Note: the PDK is modified. The flow below ran on ASAP7 with modified .lib files, in which the cells' delays, pin capacitances and power were randomly rescaled. The results are therefore not those of the original ASAP7. The other PDK files (.lef, .gds, wire RC) are unchanged.

[src/rtl/pc_pkg.sv]
// Shared definitions for the PC redirect unit: fetch FSM states,
// instruction size, default reset vector and a target-alignment helper.
package pc_pkg;

  typedef enum logic [1:0] {
    BOOT  = 2'd0,
    FETCH = 2'd1,
    WAIT  = 2'd2,
    REDIR = 2'd3
  } pc_state_e;

  localparam logic [31:0] INSTR_BYTES          = 32'd4;
  localparam logic [31:0] DEFAULT_RESET_VECTOR = 32'h0000_0000;

  // Force a target onto an instruction boundary by clearing the low bits.
  function automatic logic [31:0] align_target(input logic [31:0] addr);
    return {addr[31:2], 2'b00};
  endfunction

endpackage

[src/rtl/pc_redirect_unit_flush_counter.sv]
// Flush down-counter: load on an accepted redirect, count down to zero,
// report nonzero while the pipeline front end must be killed.
module flush_counter (
  input  logic       clk_i,
  input  logic       rst_i,
  input  logic       load_i,
  input  logic [2:0] load_val_i,
  output logic       nonzero_o
);

  logic [2:0] cnt_q;
  logic [2:0] cnt_d;

  // Reload wins over decrement so back-to-back redirects restart the window.
  always_comb begin
    cnt_d = cnt_q;
    if (load_i) begin
      cnt_d = load_val_i;
    end else if (cnt_q != 3'd0) begin
      cnt_d = cnt_q - 3'd1;
    end
  end

  // Counter register.
  always_ff @(posedge clk_i or posedge rst_i) begin
    if (rst_i) begin
      cnt_q <= 3'd0;
    end else begin
      cnt_q <= cnt_d;
    end
  end

  assign nonzero_o = (cnt_q != 3'd0);

endmodule

[src/rtl/pc_redirect_unit.sv]
// PC redirect unit: owns the fetch PC, sequences PC+4 / stall / redirect,
// holds a redirect target while instruction memory is busy, and drives a
// fixed-length flush after every accepted redirect.
// Optional build macro MISALIGN_CHECK_EN: realign misaligned redirect
// targets and pulse misaligned_o alongside the PC update.
module pc_redirect_unit
  import pc_pkg::*;
#(
  parameter logic [31:0] RESET_VECTOR = DEFAULT_RESET_VECTOR,
  parameter int unsigned FLUSH_CYCLES = 2
) (
  input  logic        clk_i,
  input  logic        rst_i,
  input  logic        redirect_i,
  input  logic [31:0] target_i,
  input  logic        stall_i,
  input  logic        imem_ready_i,
  output logic [31:0] pc_o,
  output logic [31:0] pc_plus4_o,
  output logic        imem_req_o,
  output logic        flush_o,
  output logic        redirect_pending_o,
  output logic        misaligned_o
);

  localparam logic [2:0] FLUSH_LOAD = 3'(FLUSH_CYCLES);

  pc_state_e   state_q, state_d;
  logic [31:0] pc_q, pc_d;
  logic [31:0] pending_q, pending_d;
  logic        flush_load;
  logic [31:0] redirect_src;
  logic [31:0] load_addr;
  logic        load_misaligned;

  // Youngest redirect wins: a live REDIRECT overrides any held target.
  assign redirect_src = (state_q == REDIR && !redirect_i) ? pending_q : target_i;

`ifdef MISALIGN_CHECK_EN
  logic misaligned_q, misaligned_d;

  // Realign the address that is about to become the PC and flag it.
  always_comb begin
    load_addr       = align_target(redirect_src);
    load_misaligned = (redirect_src[1:0] != 2'b00);
  end
`else
  // Targets go into the PC untouched; no misalignment reporting.
  always_comb begin
    load_addr       = redirect_src;
    load_misaligned = 1'b0;
  end
`endif

  // Fetch sequencing: redirect beats stall beats increment.
  always_comb begin
    state_d    = state_q;
    pc_d       = pc_q;
    pending_d  = pending_q;
    flush_load = 1'b0;
    unique case (state_q)
      BOOT: begin
        state_d = FETCH;
      end
      FETCH, WAIT: begin
        if (redirect_i) begin
          if (imem_ready_i) begin
            pc_d       = load_addr;
            flush_load = 1'b1;
            state_d    = FETCH;
          end else begin
            pending_d = target_i;
            state_d   = REDIR;
          end
        end else if (stall_i) begin
          state_d = state_q;
        end else if (imem_ready_i) begin
          pc_d    = pc_q + INSTR_BYTES;
          state_d = FETCH;
        end else begin
          state_d = WAIT;
        end
      end
      REDIR: begin
        if (imem_ready_i) begin
          pc_d       = load_addr;
          pending_d  = 32'd0;
          flush_load = 1'b1;
          state_d    = FETCH;
        end else begin
          pending_d = redirect_src;
        end
      end
      default: state_d = BOOT;
    endcase
  end

  // Architectural state registers.
  always_ff @(posedge clk_i or posedge rst_i) begin
    if (rst_i) begin
      state_q   <= BOOT;
      pc_q      <= RESET_VECTOR;
      pending_q <= 32'd0;
    end else begin
      state_q   <= state_d;
      pc_q      <= pc_d;
      pending_q <= pending_d;
    end
  end

`ifdef MISALIGN_CHECK_EN
  assign misaligned_d = flush_load & load_misaligned;

  // One-cycle pulse that lines up with the realigned PC.
  always_ff @(posedge clk_i or posedge rst_i) begin
    if (rst_i) begin
      misaligned_q <= 1'b0;
    end else begin
      misaligned_q <= misaligned_d;
    end
  end

  assign misaligned_o = misaligned_q;
`else
  assign misaligned_o = load_misaligned;
`endif

  flush_counter u_flush_counter (
    .clk_i      (clk_i),
    .rst_i      (rst_i),
    .load_i     (flush_load),
    .load_val_i (FLUSH_LOAD),
    .nonzero_o  (flush_o)
  );

  assign pc_o               = pc_q;
  assign pc_plus4_o         = pc_q + INSTR_BYTES;
  assign imem_req_o         = (state_q != BOOT);
  assign redirect_pending_o = (state_q == REDIR);

endmodule

[config.mk]
export PLATFORM = asap7
export DESIGN_NAME = pc_redirect_unit
export DESIGN_NICKNAME = d
export VERILOG_FILES = /design/src/rtl/pc_pkg.sv /design/src/rtl/pc_redirect_unit_flush_counter.sv /design/src/rtl/pc_redirect_unit.sv
export SDC_FILE = /design/constraint.sdc
export NUM_CORES = 1
export LEC_CHECK = 0
export ABC_AREA = 1
export BUFFER_PORTS_ARGS = -buffer_cell BUFx2_ASAP7_75t_R
export CELL_PAD_IN_SITES_DETAIL_PLACEMENT = 0
export CELL_PAD_IN_SITES_GLOBAL_PLACEMENT = 2
export CORE_MARGIN = 1
export CORE_UTILIZATION = 36
export CORNER = TC
export CTS_CLUSTER_SIZE = 16
export DETAILED_ROUTE_END_ITERATION = 16
export MAX_ROUTING_LAYER = M5
export PLACE_DENSITY_LB_ADDON = 0.1
export SKIP_LAST_GASP = 1
export SLEW_MARGIN = 10
export SYNTH_ARGS = -nofsm -noshare
export SYNTH_HDL_FRONTEND = slang
export SYNTH_SLANG_ARGS = --single-unit
export TC_NLDM_LIB_FILES = /design/modified/asap7sc7p5t_AO_RVT_TT_nldm_211120.lib /design/modified/asap7sc7p5t_INVBUF_RVT_TT_nldm_220122.lib /design/modified/asap7sc7p5t_OA_RVT_TT_nldm_211120.lib /design/modified/asap7sc7p5t_SIMPLE_RVT_TT_nldm_211120.lib /design/modified/asap7sc7p5t_SEQ_RVT_TT_nldm_220123.lib
[constraint.sdc]
# times in ps, capacitances in fF
create_clock -name clk_i -period 312 [get_ports clk_i]
set_input_delay 46.8 -clock clk_i [delete_from_list [all_inputs] [get_ports clk_i]]
set_output_delay 46.8 -clock clk_i [all_outputs]
set_load 2 [all_outputs]
[asap7_excerpts/config.mk]
# Some lines of asap7/config.mk
# The design's config.mk overrides what is set with ?=.
export DONT_USE_CELLS          = *x1p*_ASAP7* *xp*_ASAP7*
export DONT_USE_CELLS          += SDF* ICG*
export IO_PLACER_H             ?= M4
export IO_PLACER_V             ?= M5
export MIN_ROUTING_LAYER       ?= M2
export MIN_CLK_ROUTING_LAYER   ?= M4
export MAX_ROUTING_LAYER       ?= M7
[asap7_excerpts/tech.lef]
# Some lines of asap7/lef/asap7_tech_1x_201209.lef
LAYER M1
  TYPE ROUTING ;
  DIRECTION VERTICAL ;
  PITCH 0.036 ;
  WIDTH 0.018 ;
END M1
LAYER M2
  TYPE ROUTING ;
  DIRECTION HORIZONTAL ;
  WIDTH 0.018 ;
  PITCH 0.045 0.036 ;
END M2
LAYER M3
  TYPE ROUTING ;
  DIRECTION VERTICAL ;
  PITCH 0.036 ;
  WIDTH 0.018 ;
END M3
LAYER M4
  TYPE ROUTING ;
  DIRECTION HORIZONTAL ;
  PITCH 0.048 ;
  WIDTH 0.024 ;
END M4
LAYER M5
  TYPE ROUTING ;
  DIRECTION VERTICAL ;
  PITCH 0.048 ;
  WIDTH 0.024 ;
END M5
LAYER M6
  TYPE ROUTING ;
  DIRECTION HORIZONTAL ;
  PITCH 0.064 ;
  WIDTH 0.032 ;
END M6
LAYER M7
  TYPE ROUTING ;
  DIRECTION VERTICAL ;
  PITCH 0.064 ;
  WIDTH 0.032 ;
  TYPE ROUTING ;
  DIRECTION VERTICAL ;
END M7
# Some lines of asap7/lef/asap7sc7p5t_28_R_1x_220121a.lef
SITE asap7sc7p5t
  CLASS CORE ;
  SIZE 0.054 BY 0.270 ;
END asap7sc7p5t
[asap7_excerpts/setRC.tcl]
# Some lines of asap7/setRC.tcl
# kohm/um and fF/um, for estimates until the routed wires are extracted.
set_layer_rc -layer M2 -resistance 4.62311E-02 -capacitance 1.84542E-01
set_layer_rc -layer M3 -resistance 3.63251E-02 -capacitance 1.53955E-01
set_layer_rc -layer M4 -resistance 2.03083E-02 -capacitance 1.89434E-01
set_layer_rc -layer M5 -resistance 1.93005E-02 -capacitance 1.71593E-01
set_layer_rc -layer M6 -resistance 1.18619E-02 -capacitance 1.76146E-01
set_layer_rc -layer M7 -resistance 1.25311E-02 -capacitance 1.47030E-01
set_wire_rc -signal -resistance 3.23151E-02 -capacitance 1.73323E-01
set_wire_rc -clock -resistance 5.13971E-02 -capacitance 1.44549E-01
[asap7_excerpts/modified/cells.lib]
/* modified .lib (not the original values) */
/* Excerpt of the modified library that the flow read. It holds, for a selection of cell families,
   the type with the most instances after synthesis of run 1. Some cells of the worst setup path
   after layout of run 1 are included. Delay tables are given for some arcs of that path, cut to the
   rows and columns near its slews and loads. The other tables are samples, cut to their first index
   points. Units and nominal conditions, the same in each file, are given once. Everything else is
   left out. */
/* /design/modified/asap7sc7p5t_AO_RVT_TT_nldm_211120.lib (modified) */
library (asap7sc7p5t_AO_RVT_TT_nldm_211120) {
  delay_model : table_lookup;
  capacitive_load_unit (1,ff);
  leakage_power_unit : "1pW";
  time_unit : "1ps";
  voltage_unit : "1V";
  input_threshold_pct_fall : 50;
  input_threshold_pct_rise : 50;
  nom_voltage : 0.7;
  output_threshold_pct_fall : 50;
  output_threshold_pct_rise : 50;
  slew_lower_threshold_pct_fall : 10;
  slew_lower_threshold_pct_rise : 10;
  slew_upper_threshold_pct_fall : 90;
  slew_upper_threshold_pct_rise : 90;
  lu_table_template (delay_template_7x7_x1) {
    variable_1 : input_net_transition;
    variable_2 : total_output_net_capacitance;
  }
  power_lut_template (power_template_7x7_x1) {
    variable_1 : input_transition_time;
    variable_2 : total_output_net_capacitance;
  }
  cell (AO21x1_ASAP7_75t_R) {
    area : 0.08748;
    leakage_power () {
      value : 106.773;
    }
    pin (Y) {
      direction : output;
      function : "(A1 * A2) + (B)";
      max_capacitance : 46.08;
      timing () {
        related_pin : "A1";
        timing_sense : positive_unate;
        timing_type : combinational;
        cell_rise (delay_template_7x7_x1) {
          index_1 ("5, 10, 20");
          index_2 ("0.72, 1.44, 2.88");
          values ( \
            "24.4013, 29.1907, 37.8934", \
            "26.0227, 30.8097, 39.5045", \
            "29.001, 33.7931, 42.5056" \
          );
        }
      }
      internal_power () {
        related_pin : "B";
        when : "(!A1 * !A2)";
        rise_power (power_template_7x7_x1) {
          index_1 ("5, 10");
          index_2 ("0.72, 1.44, 2.88");
          values ( \
            "0.0818683, 0.0851521, 0.0878405", \
            "0.0784987, 0.081597, 0.0843842" \
          );
        }
      }
    }
    pin (A1) {
      direction : input;
      capacitance : 0.600507;
      rise_capacitance : 0.600507;
      fall_capacitance : 0.591277;
    }
    pin (A2) {
      direction : input;
      capacitance : 0.615622;
      rise_capacitance : 0.615622;
      fall_capacitance : 0.615179;
    }
    pin (B) {
      direction : input;
      capacitance : 0.616396;
      rise_capacitance : 0.609671;
      fall_capacitance : 0.616396;
    }
  }
}
/* /design/modified/asap7sc7p5t_INVBUF_RVT_TT_nldm_220122.lib (modified) */
library (asap7sc7p5t_INVBUF_RVT_TT_nldm_211120) {
  lu_table_template (delay_template_7x7_x1) {
    variable_1 : input_net_transition;
    variable_2 : total_output_net_capacitance;
  }
  cell (BUFx2_ASAP7_75t_R) {
    area : 0.0729;
    leakage_power () {
      value : 102.319;
    }
    pin (Y) {
      direction : output;
      function : "A";
      max_capacitance : 92.16;
    }
    pin (A) {
      direction : input;
      capacitance : 0.523593;
      rise_capacitance : 0.523593;
      fall_capacitance : 0.523545;
    }
  }
  cell (BUFx6f_ASAP7_75t_R) {
    area : 0.1458;
    pin (Y) {
      direction : output;
      function : "A";
      max_capacitance : 184.32;
      timing () {
        related_pin : "A";
        timing_sense : positive_unate;
        timing_type : combinational;
        cell_fall (delay_template_7x7_x1) {
          index_1 ("20, 40, 80");
          index_2 ("2.88, 5.76");
          values ( \
            "21.473, 23.7137", \
            "27.5464, 29.8983", \
            "35.9343, 38.4944" \
          );
        }
      }
    }
    pin (A) {
      direction : input;
      capacitance : 1.17881;
      rise_capacitance : 1.17766;
      fall_capacitance : 1.17881;
    }
  }
  cell (INVx1_ASAP7_75t_R) {
    area : 0.04374;
    leakage_power () {
      value : 38.8807;
    }
    pin (Y) {
      direction : output;
      function : "!A";
      max_capacitance : 46.08;
    }
    pin (A) {
      direction : input;
      capacitance : 0.712917;
      rise_capacitance : 0.712917;
      fall_capacitance : 0.712594;
    }
  }
  cell (INVx2_ASAP7_75t_R) {
    area : 0.05832;
    pin (Y) {
      direction : output;
      function : "!A";
      max_capacitance : 92.16;
      timing () {
        related_pin : "A";
        timing_sense : negative_unate;
        timing_type : combinational;
        cell_rise (delay_template_7x7_x1) {
          index_1 ("20, 40, 80");
          index_2 ("1.44, 2.88, 5.76");
          values ( \
            "8.63515, 11.559, 16.2088", \
            "11.5977, 15.6651, 21.6927", \
            "15.6194, 21.2492, 29.7182" \
          );
        }
      }
    }
    pin (A) {
      direction : input;
      capacitance : 1.37173;
      rise_capacitance : 1.37173;
      fall_capacitance : 1.37035;
    }
  }
}
/* /design/modified/asap7sc7p5t_OA_RVT_TT_nldm_211120.lib (modified) */
library (asap7sc7p5t_OA_RVT_TT_nldm_211120) {
  lu_table_template (delay_template_7x7_x1) {
    variable_1 : input_net_transition;
    variable_2 : total_output_net_capacitance;
  }
  cell (OA21x2_ASAP7_75t_R) {
    area : 0.10206;
    leakage_power () {
      value : 252.507;
    }
    pin (Y) {
      direction : output;
      function : "(A1 * B) + (A2 * B)";
      max_capacitance : 92.16;
      timing () {
        related_pin : "A1";
        timing_sense : positive_unate;
        timing_type : combinational;
        cell_rise (delay_template_7x7_x1) {
          index_1 ("5, 10, 20");
          index_2 ("1.44, 2.88");
          values ( \
            "25.8729, 30.3966", \
            "27.7385, 32.2591", \
            "31.7989, 36.2509" \
          );
        }
      }
    }
    pin (A1) {
      direction : input;
      capacitance : 0.515856;
      rise_capacitance : 0.508845;
      fall_capacitance : 0.515856;
    }
    pin (A2) {
      direction : input;
      capacitance : 0.543949;
      rise_capacitance : 0.543049;
      fall_capacitance : 0.543949;
    }
    pin (B) {
      direction : input;
      capacitance : 0.532568;
      rise_capacitance : 0.532568;
      fall_capacitance : 0.525553;
    }
  }
}
/* /design/modified/asap7sc7p5t_SIMPLE_RVT_TT_nldm_211120.lib (modified) */
library (asap7sc7p5t_SIMPLE_RVT_TT_nldm_211120) {
  lu_table_template (delay_template_7x7_x1) {
    variable_1 : input_net_transition;
    variable_2 : total_output_net_capacitance;
  }
  power_lut_template (power_template_7x7_x1) {
    variable_1 : input_transition_time;
    variable_2 : total_output_net_capacitance;
  }
  cell (AND2x2_ASAP7_75t_R) {
    area : 0.08748;
    leakage_power () {
      value : 160.271;
    }
    pin (Y) {
      direction : output;
      function : "(A * B)";
      max_capacitance : 92.16;
      timing () {
        related_pin : "A";
        timing_sense : positive_unate;
        timing_type : combinational;
        cell_rise (delay_template_7x7_x1) {
          index_1 ("5, 10");
          index_2 ("1.44, 2.88, 5.76");
          values ( \
            "18.6405, 22.0778, 28.0498", \
            "19.8025, 23.2294, 29.2244" \
          );
        }
      }
    }
    pin (A) {
      direction : input;
      capacitance : 0.449493;
      rise_capacitance : 0.449493;
      fall_capacitance : 0.437196;
    }
    pin (B) {
      direction : input;
      capacitance : 0.489479;
      rise_capacitance : 0.489203;
      fall_capacitance : 0.489479;
    }
  }
  cell (NAND2x1_ASAP7_75t_R) {
    area : 0.08748;
    leakage_power () {
      value : 102.184;
    }
    pin (Y) {
      direction : output;
      function : "(!A) + (!B)";
      max_capacitance : 46.08;
    }
    pin (A) {
      direction : input;
      capacitance : 1.23773;
      rise_capacitance : 1.23773;
      fall_capacitance : 1.19246;
    }
    pin (B) {
      direction : input;
      capacitance : 1.23791;
      rise_capacitance : 1.23605;
      fall_capacitance : 1.23791;
    }
  }
  cell (NAND2x2_ASAP7_75t_R) {
    area : 0.1458;
    pin (Y) {
      direction : output;
      function : "(!A) + (!B)";
      max_capacitance : 92.16;
      timing () {
        related_pin : "B";
        timing_sense : negative_unate;
        timing_type : combinational;
        cell_rise (delay_template_7x7_x1) {
          index_1 ("20, 40");
          index_2 ("2.88, 5.76, 11.52");
          values ( \
            "18.9496, 25.5376, 38.4699", \
            "25.364, 33.692, 47.0532" \
          );
        }
      }
    }
    pin (A) {
      direction : input;
      capacitance : 2.40256;
      rise_capacitance : 2.40256;
      fall_capacitance : 2.30943;
    }
    pin (B) {
      direction : input;
      capacitance : 2.5494;
      rise_capacitance : 2.54767;
      fall_capacitance : 2.5494;
    }
  }
  cell (NOR2x1_ASAP7_75t_R) {
    area : 0.08748;
    leakage_power () {
      value : 121.453;
    }
    pin (Y) {
      direction : output;
      function : "(!A * !B)";
      max_capacitance : 46.08;
      timing () {
        related_pin : "A";
        timing_sense : negative_unate;
        timing_type : combinational;
        cell_rise (delay_template_7x7_x1) {
          index_1 ("5, 10");
          index_2 ("0.72, 1.44");
          values ( \
            "7.40693, 9.64603", \
            "8.60691, 10.8637" \
          );
        }
        cell_fall (delay_template_7x7_x1) {
          index_1 ("40, 80");
          index_2 ("1.44, 2.88, 5.76");
          values ( \
            "17.1521, 21.8907, 29.472", \
            "22.9386, 29.4828, 39.6497" \
          );
        }
      }
      timing () {
        related_pin : "B";
        timing_sense : negative_unate;
        timing_type : combinational;
        cell_fall (delay_template_7x7_x1) {
          index_1 ("20, 40, 80, 160");
          index_2 ("1.44, 2.88");
          values ( \
            "11.5706, 15.4963", \
            "15.268, 20.4394", \
            "20.2492, 27.3814", \
            "27.1841, 36.8875" \
          );
        }
      }
      internal_power () {
        related_pin : "B";
        rise_power (power_template_7x7_x1) {
          index_1 ("5, 10");
          index_2 ("0.72, 1.44");
          values ( \
            "0.209835, 0.213947", \
            "0.203182, 0.20951" \
          );
        }
      }
    }
    pin (A) {
      direction : input;
      capacitance : 1.20163;
      rise_capacitance : 1.15649;
      fall_capacitance : 1.20163;
    }
    pin (B) {
      direction : input;
      capacitance : 1.22062;
      rise_capacitance : 1.22062;
      fall_capacitance : 1.21765;
    }
  }
  cell (OR4x1_ASAP7_75t_R) {
    area : 0.10206;
    leakage_power () {
      value : 89.7152;
    }
    pin (Y) {
      direction : output;
      function : "(A) + (B) + (C) + (D)";
      max_capacitance : 46.08;
      timing () {
        related_pin : "A";
        timing_sense : positive_unate;
        timing_type : combinational;
        cell_rise (delay_template_7x7_x1) {
          index_1 ("5, 10");
          index_2 ("0.72, 1.44, 2.88");
          values ( \
            "15.521, 19.0465, 25.743", \
            "17.4701, 20.979, 27.6817" \
          );
        }
      }
    }
    pin (A) {
      direction : input;
      capacitance : 0.608098;
      rise_capacitance : 0.608098;
      fall_capacitance : 0.604348;
    }
    pin (B) {
      direction : input;
      capacitance : 0.562892;
      rise_capacitance : 0.551895;
      fall_capacitance : 0.562892;
    }
    pin (C) {
      direction : input;
      capacitance : 0.558733;
      rise_capacitance : 0.54777;
      fall_capacitance : 0.558733;
    }
    pin (D) {
      direction : input;
      capacitance : 0.578577;
      rise_capacitance : 0.565888;
      fall_capacitance : 0.578577;
    }
  }
  cell (TIEHIx1_ASAP7_75t_R) {
    area : 0.04374;
    leakage_power () {
      value : 0.832991;
    }
    pin (H) {
      direction : output;
      function : "1";
    }
  }
  cell (XOR2x2_ASAP7_75t_R) {
    area : 0.16038;
    leakage_power () {
      value : 203.401;
    }
    pin (Y) {
      direction : output;
      function : "(A * !B) + (!A * B)";
      max_capacitance : 92.16;
      timing () {
        related_pin : "A";
        timing_sense : positive_unate;
        timing_type : combinational;
        when : "!B";
        cell_rise (delay_template_7x7_x1) {
          index_1 ("5, 10");
          index_2 ("1.44, 2.88");
          values ( \
            "19.0378, 22.2665", \
            "20.0348, 23.2613" \
          );
        }
      }
    }
    pin (A) {
      direction : input;
      capacitance : 0.874795;
      rise_capacitance : 0.79719;
      fall_capacitance : 0.874795;
    }
    pin (B) {
      direction : input;
      capacitance : 0.923429;
      rise_capacitance : 0.923429;
      fall_capacitance : 0.91612;
    }
  }
}
/* /design/modified/asap7sc7p5t_SEQ_RVT_TT_nldm_220123.lib (modified) */
library (asap7sc7p5t_SEQ_RVT_TT_nldm_220123) {
  lu_table_template (delay_template_7x7) {
    variable_1 : input_net_transition;
    variable_2 : total_output_net_capacitance;
  }
  power_lut_template (passive_power_template_7x1) {
    variable_1 : input_transition_time;
  }
  cell (DFFASRHQNx1_ASAP7_75t_R) {
    area : 0.37908;
    leakage_power () {
      value : 274.127;
    }
    pin (QN) {
      direction : output;
      function : "IQN";
      max_capacitance : 46.08;
      timing () {
        related_pin : "CLK";
        timing_sense : non_unate;
        timing_type : rising_edge;
        cell_rise (delay_template_7x7) {
          index_1 ("20, 40, 80");
          index_2 ("1.44, 2.88, 5.76");
          values ( \
            "47.4076, 53.9723, 64.8317", \
            "51.6913, 58.2644, 69.1268", \
            "57.7762, 64.3493, 75.2117" \
          );
        }
      }
    }
    pin (CLK) {
      direction : input;
      capacitance : 0.481415;
      rise_capacitance : 0.481415;
      fall_capacitance : 0.47954;
      internal_power () {
        when : "(!D * !RESETN * !SETN * !QN)";
        rise_power (passive_power_template_7x1) {
          index_1 ("5, 10");
          values ( \
            "0.264344, 0.261467" \
          );
        }
      }
    }
    pin (D) {
      direction : input;
      capacitance : 0.584146;
      rise_capacitance : 0.584146;
      fall_capacitance : 0.581105;
    }
    pin (RESETN) {
      direction : input;
      capacitance : 0.769382;
      rise_capacitance : 0.769382;
      fall_capacitance : 0.766817;
    }
    pin (SETN) {
      direction : input;
      capacitance : 1.12263;
      rise_capacitance : 1.12033;
      fall_capacitance : 1.12263;
    }
    ff (IQN,IQNN) {
      clear : "!SETN";
      clocked_on : "CLK";
      next_state : "!D";
      preset : "!RESETN";
    }
  }
}
# results with the modified .lib
# Cells and area after synthesis of run 1, for the excerpt's cell types
# synth_cell_usage
cell_type	n	area_um2
NOR2x1	198	17.321
INVx1	95	4.155
DFFASRHQNx1	69	26.157
AO21x1	63	5.511
AND2x2	56	4.899
NAND2x1	39	3.412
OA21x2	32	3.266
BUFx2	28	2.041
XOR2x2	20	3.208
BUFx6f	2	0.292
NAND2x2	2	0.292
INVx2	2	0.117
OR4x1	1	0.102
TIEHIx1	1	0.044
types not in the excerpt (15)	109	12.539
total	717	83.354

# Slew, load and delay along the final worst setup path of run 1
# With extracted wires. A load is pins plus wire; the timer also models wire resistance, so a delay can differ from the table's value at that load.
# layout_launch
path_type	register to output
launch_clk_at_ps	65.1
# layout_arcs
cell_type	pins	edges	input_wire_delay_ps	input_transition_ps	load_cap_fF	arc_delay_ps
DFFASRHQNx1	CLK to QN	rise to rise	0.0	25.9	4.36	60.6
NOR2x1	A to Y	rise to fall	0.5	41.5	3.32	23.2
NAND2x2	B to Y	fall to rise	0.3	26.3	7.17	30.7
NOR2x1	B to Y	rise to fall	1.2	46.3	2.67	20.6
INVx2	A to Y	fall to rise	0.2	22.8	4.63	14.8
NOR3x1	B to Y	rise to fall	0.6	20.3	2.86	17.8
BUFx6f	A to Y	fall to fall	0.2	24.0	1.90	21.9
NOR2x1	A to Y	fall to rise	0.1	7.2	0.76	8.0
BUFx3	A to Y	rise to rise	0.1	11.6	2.35	19.2
# layout_path_end
arrival_time_ps	285.5
required_time_ps	265.2
setup_slack_ps	-20.3

# results with the modified .lib
==> results of run 1 <==
layout make-up:
class,instances,share of cell area [%]
clock buffers,13,1.52
clock inverters,3,0.177
inverters,98,4.14
multi-input cells,512,48.2
flip-flops and latches,69,24.5
well taps,112,3.06
tie cells,70,2.87
repair buffers,184,15.6
final timing paths:
path | end | slack [ps] | depth (start not counted)
hold / removal | pending_q[23] | 15 | 2
min in group clk_i | pending_q[5] | 32 | 6
setup / recovery | pc_plus4_o[25] | -20 | 8
setup reg to reg | pending_q[15] | 15 | 8
hold reg to reg | u_flush_counter.cnt_q[2] | 57 | 1
max in group asynchronous | pending_q[7] | 204 | 3
metal layers:
metal | routed length [um] | part of all wire, % | GRT usage (%) | up-vias
M5 | 56 | 2.6 | 2.35 | 0
M1 | - | - | - | 2594
M4 | 109 | 5.0 | 1.73 | 67
M6 | 0 | 0 | - | 0
M3 | 1100 | 51 | 18.5 | 273
M7 | 0 | 0 | - | -
M2 | 905 | 42 | 20.4 | 3678
power by group through the flow:
stage               logic [mW]  clock network (mW)  registers [mW]
detailed placement        1.53                   0           0.613
floorplan                 1.27                   0           0.591
global placement          1.53                   0           0.610
global route              1.81               0.196           0.605
CTS                       1.66               0.190           0.594
finish                    1.72               0.186           0.594
through the flow:
stage          worst slack [ps]  util [%]  cells  TNS [ps]
3_3_place_gp               19.5      42.3    989         0
4_1_cts                   -26.3      45.2   1042      -373
5_1_grt                   -32.3      46.6   1061      -512
3_5_place_dp               18.4      42.3    989         0
2_1_floorplan              47.6         -    785         0
6_report                  -20.3      46.6   1061      -240
state kept, by name, indices dropped and copies added, names as in the netlist:
name and cells:
state_q 2, pc_o 32, pending_q 32, u_flush_counter.cnt_q 3
critical path, stage by stage, from the launching register on:
cell	delay [ps]
DFFASRHQNx1	61
NOR2x1	23
NAND2x2	31
NOR2x1	21
INVx2	15
NOR3x1	18
BUFx6f	22
NOR2x1	8
BUFx3	19
cells in the mapped netlist (all sizes together):
| master | count | area share [%] |
|---|---|---|
| AND2 | 56 | 5.9 |
| AND4 | 1 | 0.12 |
| OR2 | 1 | 0.10 |
| NAND2 | 41 | 4.4 |
| AOI211 | 1 | 0.21 |
| TIEHI | 1 | 0.052 |
| NAND3 | 2 | 0.38 |
| AND3 | 42 | 4.4 |
| XOR2 | 20 | 3.8 |
| OAI21 | 23 | 3.2 |
| XNOR2 | 1 | 0.19 |
| AOI21 | 5 | 0.70 |
| OR4 | 1 | 0.12 |
| AO21 | 63 | 6.6 |
| BUF | 36 | 3.5 |
| INV | 98 | 5.2 |
| DFFASRHQN | 69 | 31 |
| OA21 | 32 | 3.9 |
| TIELO | 1 | 0.052 |
| NOR2 | 202 | 21 |
| NOR3 | 21 | 4.2 |
kinds of logic after synthesis:
group	count (synthesis)
xor+xnor	21
flops	69
compound gates	124
buf+inv	134
other cells	2
simple gates	367
what timing repair did:
item / in CTS / in global routing
setup buffers: 37 / 20
pin swaps: 32 / 43
resized for setup: 36 / 28
endpoints found under the hold margin: 0 / 0
setup endpoints to repair: 21 / 26
gates cloned: 0 / 0
==> results.yml, run 1 <==
pwr:
  total_power_mw: 2.51
  seqPwrFrac_pct: 23.7
  p_switching_mw: 1.19
  clkPwrFrac_pct: 7.4
  power.density_nw_per_um2: 23500
  peakVddDrop_v: 0.00556
  switching_share_pct: 47.6
  comb_power_share_pct: 68.8
  internal-power_mw: 1.31
  power.static_leakage_nw: 77.1
drt:
  vias: 6612
  routedWlPerCell_um: 2.05
  wl_mm: 2.17
  detail-route-antenna-nets: 0
  dr.pass1.iters: 3
  initialDrtViolationCount: 77
  drc: 0
  avgViaCountPerCell: 6.23
clocking:
  cts_tree: "built"
  clkTransAtPathRegs_ps: 26
  worstSkewPairLatency_ps: 65
  cts_root_buf: "BUFx4"
  h-tree-depth: 3
  numCtsBuffers: 9
  clkSinkCount: 69
  cts.path.max_buffers: 2
  holdBufCountCts: 0
finish:
  mostFrequentLayoutCell: "NOR2x1"
  mostFrequentLayoutCells: "NOR2x1 (188), INVx1 (92), BUFx2 (82), BUFx3 (76)"
  regArea_um2: 26.2
  final_area_um2: 107
  fin_nets: 981
  antennaDiodeCount: 0
  drive_above_1_share_pct: 36.2
  multiInputGateArea_um2: 51.5
  synthToLayoutAreaGrowth_pct: 28.1
  fill_cells: 1275
critical_path:
  cp-start-kind: "flip-flop"
  crit_path_end_kind: "output port"
  cp.required_ps: 265
  r2r-start: "state_q[0]"
  cp_max_fo: 5
  startpoint: "pc_o[2]"
  worstPathArrival_ps: 285
  worst-setup-path-type: "flip-flop to output port"
place:
  placed_area_um2: 96.9
  io_buffers: 103
  gp_congestion: 0.623
  dp_hpwl_mm: 1.62
sta:
  min_period_over_period_pct: 106
  period_needed_ps: 332
  fmax_mhz: 3010
  timing.hold.ws_ps: 15.1
  slew_headroom_pct: 55.4
  worst_slack_ps: -20.3
  worst_slew_pin_slew_ps: 143
  slew_viol_final: 0
  hold_viol_final: 0
  clock_skew_ps: 4.12
  setup_viol: 22
  rsz0062_at_grt: "true"
floorplanning:
  die-area_um2: 296
  core_region_area_um2: 229
  die_x_um: 17.2
  die_h_um: 17.2
  rows: 56
  initial_core_util_pct: 36.3
  io_pins: 105
global_routing:
  overflow: 0
  grt_pass1_vias: 6311
  gr-usage-all-layers_pct: 11.5
  grt_pass1_wl_mm: 3.33
  grt_max_degree: 65
yosys:
  synth_comb_area_leader: "simple AND/OR/NAND/NOR gates"
  ys_ff_latch: 69
  yosys_warnings: 1
  synth_compound_area_share_pct: 14.7
  synth_fa_ha_area_share_pct: 0
  yosysUniqueCellTypes: 29
  synthSimpleGateAreaFrac_pct: 41.1
  ys_seq_area_share_pct: 31.4
  netlist_instances: 717
  synth_xor_area_share_pct: 4.04
  syn_area_per_cell_um2: 0.116
  synth.cell_area_um2: 83.4
run_status:
  failed_checks: "setup timing"
  status: "finished, violations left"
min_path:
  worstHoldPathType: "input pin to asynchronous set/reset pin"
flow_run:
  maxCapViolCount: 0
Power figures use the tool's default switching activity.
==> run 2, diff against run 1 <==
--- a/config.mk
+++ b/config.mk
@@ -16,6 +16,7 @@
 export DETAILED_ROUTE_END_ITERATION = 16
 export MAX_ROUTING_LAYER = M5
 export PLACE_DENSITY_LB_ADDON = 0.1
+export SKIP_CTS_REPAIR_TIMING = 1
 export SKIP_LAST_GASP = 1
 export SLEW_MARGIN = 10
 export SYNTH_ARGS = -nofsm -noshare
# results with the modified .lib
==> run 2 against run 1 <==
Effect of this change: the flow still finishes with violations (setup timing); global-route usage decreased by 0.22 points; utilization decreased by 1.1 points; maximum frequency decreased by 1.7%; via count decreased by 1.4%; worst hold slack got worse by 0.092 ps; non-clock buffer count decreased by 13; setup slack got worse by 5.6 ps; clock power about the same; total power decreased by 2.7%.
==> results.yml, run 2 (synthesis results as in run 1) <==
run_status:
  status: "finished, violations left"
  failed_checks: "setup timing"
pwr:
  power.static_leakage_nw: 74.3
  seqPwrFrac_pct: 24.5
  peakVddDrop_v: 0.00534
  total_power_mw: 2.44
  power.density_nw_per_um2: 23300
  p_switching_mw: 1.17
  comb_power_share_pct: 67.9
  internal-power_mw: 1.26
  switching_share_pct: 48.1
  clkPwrFrac_pct: 7.6
global_routing:
  grt_pass1_vias: 6153
  overflow: 0
  grt_pass1_wl_mm: 3.26
  grt_max_degree: 65
  gr-usage-all-layers_pct: 11.3
critical_path:
  cp_max_fo: 3
  worst-setup-path-type: "flip-flop to output port"
  slowest_delay_ps: 61
  r2r_end: "pending_q[16]"
  cp.required_ps: 265
  crit_chain: "NOR2x1, NAND2x1, NOR2x1, NAND2x2, NOR2x2, XOR2x2, INVx1, BUFx3"
  crit_path_end: "pc_plus4_o[31]"
  cp-start-kind: "flip-flop"
  slowest_stage: "DFFASRHQNx1"
  path_common_cell: "NOR2x1"
  path_delay_family: "simple AND/OR/NAND/NOR gates"
  worstPathBufferInverterCount: 2
  startpoint: "pc_o[7]"
  cp.depth: 8
  crit_path_end_kind: "output port"
  r2r-start: "state_q[0]"
  r2r_cells: 8
  r2r_slack_ps: 14
  worstPathArrival_ps: 291
drt:
  routedWlPerCell_um: 2.05
  wl_mm: 2.15
  top_layer_used: "M5"
  wl_m3_mm: 1.08
  drc: 0
  avgViaCountPerCell: 6.22
  wl_m4_um: 107
  drt-m2-wl_um: 901
  dr.pass1.iters: 3
  detail-route-antenna-nets: 0
  initialDrtViolationCount: 77
  vias: 6521
clocking:
  cts.path.max_buffers: 2
  worstSkewPairLatency_ps: 65
  h-tree-depth: 3
  numCtsBuffers: 9
  clkSinkCount: 69
  clkTransAtPathRegs_ps: 25
  cts_root_buf: "BUFx4"
  cts_tree: "built"
floorplanning:
  die_h_um: 17.2
  io_pins: 105
  die_x_um: 17.2
  core_region_area_um2: 229
  initial_core_util_pct: 36.3
  die-area_um2: 296
  rows: 56
sta:
  fmax_mhz: 2960
  worst_slew_pin_slew_ps: 143
  clock_skew_ps: 4.01
  hold_viol_final: 0
  setup_viol: 19
  slew_headroom_pct: 55.2
  slew_viol_final: 0
  timing.hold.ws_ps: 15.0
  min_period_over_period_pct: 108
  worst_slack_ps: -25.9
  period_needed_ps: 338
  rsz0062_at_grt: "true"
finish:
  final_area_um2: 104
  antennaDiodeCount: 0
  final_cell_count_no_fill: 1048
  fin_nets: 968
  utilization_pct: 45.5
  synthToLayoutAreaGrowth_pct: 25.2
  mostFrequentLayoutCells: "NOR2x1 (187), BUFx2 (91), INVx1 (89)"
  mostFrequentLayoutCell: "NOR2x1"
  drive_above_1_share_pct: 35.4
place:
  placedCellCount: 989
  io_buffers: 103
  dp_hpwl_mm: 1.62
  placed_area_um2: 96.9
  gp_congestion: 0.623
min_path:
  worstHoldPathType: "input pin to asynchronous set/reset pin"
flow_run:
  maxCapViolCount: 0
## run 2: changes by cell type in the layout (fill, tap and decap cells not counted), moves of 2 or more
cell / previous run / this run
AND2x2: 54 / 52
AND2x4: 2 / 4
BUFx2: 82 / 91
BUFx3: 76 / 69
BUFx6f: 27 / 12
INVx1: 92 / 89
INVx2: 6 / 10
NAND2x1: 32 / 34
NAND2x2: 9 / 7
NOR3x1: 18 / 20
NOR3x2: 3 / 1
## run 2: power groups by stage
| stage | clock network, mW | registers [mW] | logic (mW) |
|---|---|---|---|
| finish | 0.185 | 0.597 | 1.66 |
| global route | 0.196 | 0.607 | 1.73 |
| CTS | 0.190 | 0.605 | 1.54 |
| global placement | 0 | 0.610 | 1.53 |
| detailed placement | 0 | 0.613 | 1.53 |
| floorplan | 0 | 0.591 | 1.27 |
## run 2: worst min path at each step
stage,startpoint,end,slack [ps],cells after the start
after floorplan,u_flush_counter.cnt_q[2],u_flush_counter.cnt_q[2],54,1
after global placement,u_flush_counter.cnt_q[2],u_flush_counter.cnt_q[2],56,1
after detailed placement,u_flush_counter.cnt_q[2],u_flush_counter.cnt_q[2],58,1
after CTS,rst_i,pending_q[28],15,2
after global routing,rst_i,pending_q[28],15,2
final,rst_i,pending_q[23],15,2
## run 2: cell type report
class	instances	area, um^2
Tap cell	112	3.27
Timing Repair Buffer	171	14.5
Inverter	98	4.43
Sequential cell	69	26.2
Clock inverter	3	0.190
Fill cell	1295	125
Multi-Input combinational cell	512	51.2
Clock buffer	13	1.62
Tie cell	70	3.06
## run 2: per-stage QoR
stage                     worst slack [ps]  TNS [ps]
after floorplan                       47.6         0
after global placement                19.5         0
after detailed placement              18.4         0
after CTS                            -52.1      -586
after global routing                 -38.4      -570
final                                -25.9      -325
## run 2: worst register-to-register path: stages, from the launching register on
cell,delay (ps)
DFFASRHQNx1,63
NOR2x1,21
INVx2,19
NOR2x2,21
INVx1,13
BUFx3,34
AO21x1,63
OA21x2,41
NOR2x1,9
## run 2: layer usage
layer | global-route usage (%) | vias to the layer above
M5 | 2.35 | 0
M6 | - | 0
M3 | 18.0 | 267
M7 | - | -
M4 | 1.73 | 68
M2 | 20.1 | 3617
M1 | - | 2569
==> run 3, diff against run 2 <==
--- a/config.mk
+++ b/config.mk
@@ -9,6 +9,7 @@
 export BUFFER_PORTS_ARGS = -buffer_cell BUFx2_ASAP7_75t_R
 export CELL_PAD_IN_SITES_DETAIL_PLACEMENT = 0
 export CELL_PAD_IN_SITES_GLOBAL_PLACEMENT = 2
+export CORE_ASPECT_RATIO = 1.4
 export CORE_MARGIN = 1
 export CORE_UTILIZATION = 36
 export CORNER = TC
# results with the modified .lib
==> run 3 against run 2 <==
Effect of this change: total power rose by 2.2%; count of clock-buffer cells in the layout did not move; clock skew rose by 0.16 ps; sequential power barely moved; die area rose by 0.29%; the flow still finishes with violations (setup timing); largest power group unchanged; critical path depth did not move; clock power barely moved; largest cell class unchanged; final cell count rose by 2.8%; worst hold slack improved by 1.5 ps; global-route usage fell by 0.19 points.
==> results.yml, run 3 (synthesis results as in run 1) <==
clocking:
  h-tree-depth: 3
  clkTransAtPathRegs_ps: 26
  cts.path.max_buffers: 2
  clkSinkCount: 69
  worstSkewPairLatency_ps: 66
  cts_root_buf: "BUFx4"
  numCtsBuffers: 9
  cts_tree: "built"
global_routing:
  gr-usage-all-layers_pct: 11.1
  grt_pass1_vias: 6051
  overflow: 0
  grt_max_degree: 65
  grt_pass1_wl_mm: 3.19
finish:
  multiInputGateArea_um2: 51.8
  synthToLayoutAreaGrowth_pct: 28.4
  mostFrequentLayoutCells: "NOR2x1 (187), BUFx2 (93), INVx1 (87), DFFASRHQNx1 (69), TIEHIx1 (69)"
  fin_nets: 977
  mostFrequentLayoutCell: "NOR2x1"
  drive_above_1_share_pct: 36.9
  fill_cells: 1318
  antennaDiodeCount: 0
  final_area_um2: 107
  final_cell_count_no_fill: 1077
  regArea_um2: 26.2
drt:
  wl_m3_mm: 1.13
  avgViaCountPerCell: 6.03
  dr.pass1.iters: 4
  drc: 0
  wl_m4_um: 103
  initialDrtViolationCount: 98
  detail-route-antenna-nets: 0
  vias: 6489
  drt-m2-wl_um: 816
  wl_mm: 2.13
  routedWlPerCell_um: 1.98
critical_path:
  worstPathArrival_ps: 287
  cp.required_ps: 265
  crit_chain: "BUFx3, NOR2x2, AND2x2, NAND2x2, NOR3x1, BUFx6f, NOR2x1, BUFx2"
  slowest_delay_ps: 61
  worst-setup-path-type: "flip-flop to output port"
  slowest_stage: "DFFASRHQNx1"
  cp-start-kind: "flip-flop"
  cp_max_fo: 4
  crit_path_end_kind: "output port"
sta:
  min_period_over_period_pct: 107
  worst_slack_ps: -21.6
  slew_headroom_pct: 70.5
  slew_viol_final: 0
  setup_viol: 21
  hold_viol_final: 0
  clock_skew_ps: 4.18
  period_needed_ps: 334
  worst_slew_pin_slew_ps: 94.3
  fmax_mhz: 3000
  rsz0062_at_grt: "true"
pwr:
  power.density_nw_per_um2: 23300
  peakVddDrop_v: 0.00456
  switching_share_pct: 47.7
  internal-power_mw: 1.30
  clkPwrFrac_pct: 7.4
  p_switching_mw: 1.19
  power.static_leakage_nw: 76.4
  comb_power_share_pct: 68.7
  seqPwrFrac_pct: 23.9
floorplanning:
  initial_core_util_pct: 36.5
  core_region_area_um2: 228
  die_x_um: 14.9
  die-area_um2: 297
  die_h_um: 20.0
  rows: 66
  io_pins: 105
place:
  io_buffers: 103
  gp_congestion: 0.593
  placed_area_um2: 97.4
  dp_hpwl_mm: 1.58
  placedCellCount: 1007
run_status:
  failed_checks: "setup timing"
  status: "finished, violations left"
min_path:
  worstHoldPathType: "input pin to asynchronous set/reset pin"
flow_run:
  maxCapViolCount: 0
run 3: cell count changes in the layout (fill, tap and decap cells not counted), sizes merged:
| cell | previous run | this run |
|---|---|---|
| BUF | 184 | 193 |
run 3: routing by layer:
metal | vias to the layer above | GRT usage (%) | share of wire [%]
M7 | - | - | 0
M5 | 0 | 2.70 | 3.8
M4 | 77 | 1.95 | 4.8
M1 | 2584 | - | -
M3 | 283 | 18.6 | 53
M6 | 0 | - | 0
M2 | 3545 | 17.9 | 38
run 3: worst paths after layout:
kind,startpoint,endpoint,slack [ps],cells past startpoint
worst max-delay path,pc_o[15],pc_plus4_o[25],-22,8
worst min-delay path,rst_i,pending_q[17],16,3
worst max register to register,state_q[1],pc_o[31],20,9
worst min register to register,u_flush_counter.cnt_q[2],u_flush_counter.cnt_q[2],56,1
max in group asynchronous,rst_i,pending_q[9],197,4
min in group clk_i,target_i[6],pending_q[6],31,6
run 3: power by group through the flow:
| stage | registers [mW] | clock network [mW] | logic [mW] |
|---|---|---|---|
| floorplan | 0.591 | 0 | 1.27 |
| global placement | 0.608 | 0 | 1.52 |
| detailed placement | 0.612 | 0 | 1.53 |
| CTS | 0.603 | 0.188 | 1.54 |
| global route | 0.604 | 0.196 | 1.80 |
| finish | 0.594 | 0.184 | 1.71 |
run 3: area by class of cell:
| class | instances | area share, % |
|---|---|---|
| Sequential cell | 69 | 24.4 |
| Timing Repair Buffer | 180 | 14.8 |
| Clock buffer | 13 | 1.55 |
| Multi-Input combinational cell | 512 | 48.4 |
| Tie cell | 70 | 2.86 |
| Tap cell | 132 | 3.60 |
| Clock inverter | 3 | 0.163 |
| Inverter | 98 | 4.21 |
run 3: through the flow:
stage	util (%)	setup slack, ps	power (mW)	setup TNS (ps)	hold WS, ps
5_1_grt	46.9	-34.8	2.60	-543	13.9
4_1_cts	43.5	-49.8	2.33	-588	-2.35
3_5_place_dp	42.7	9.93	2.14	0	57.5
6_report	46.9	-21.6	2.49	-279	16.5
2_1_floorplan	-	47.6	1.87	0	54.0
3_3_place_gp	42.7	11.9	2.13	0	55.5
run 3: critical path: cells and delay by family (launching register included):
kind | cells | cell delay (ps)
DFF | 1 | 61
and+or+nand+nor | 5 | 85
buffers and inverters | 3 | 72
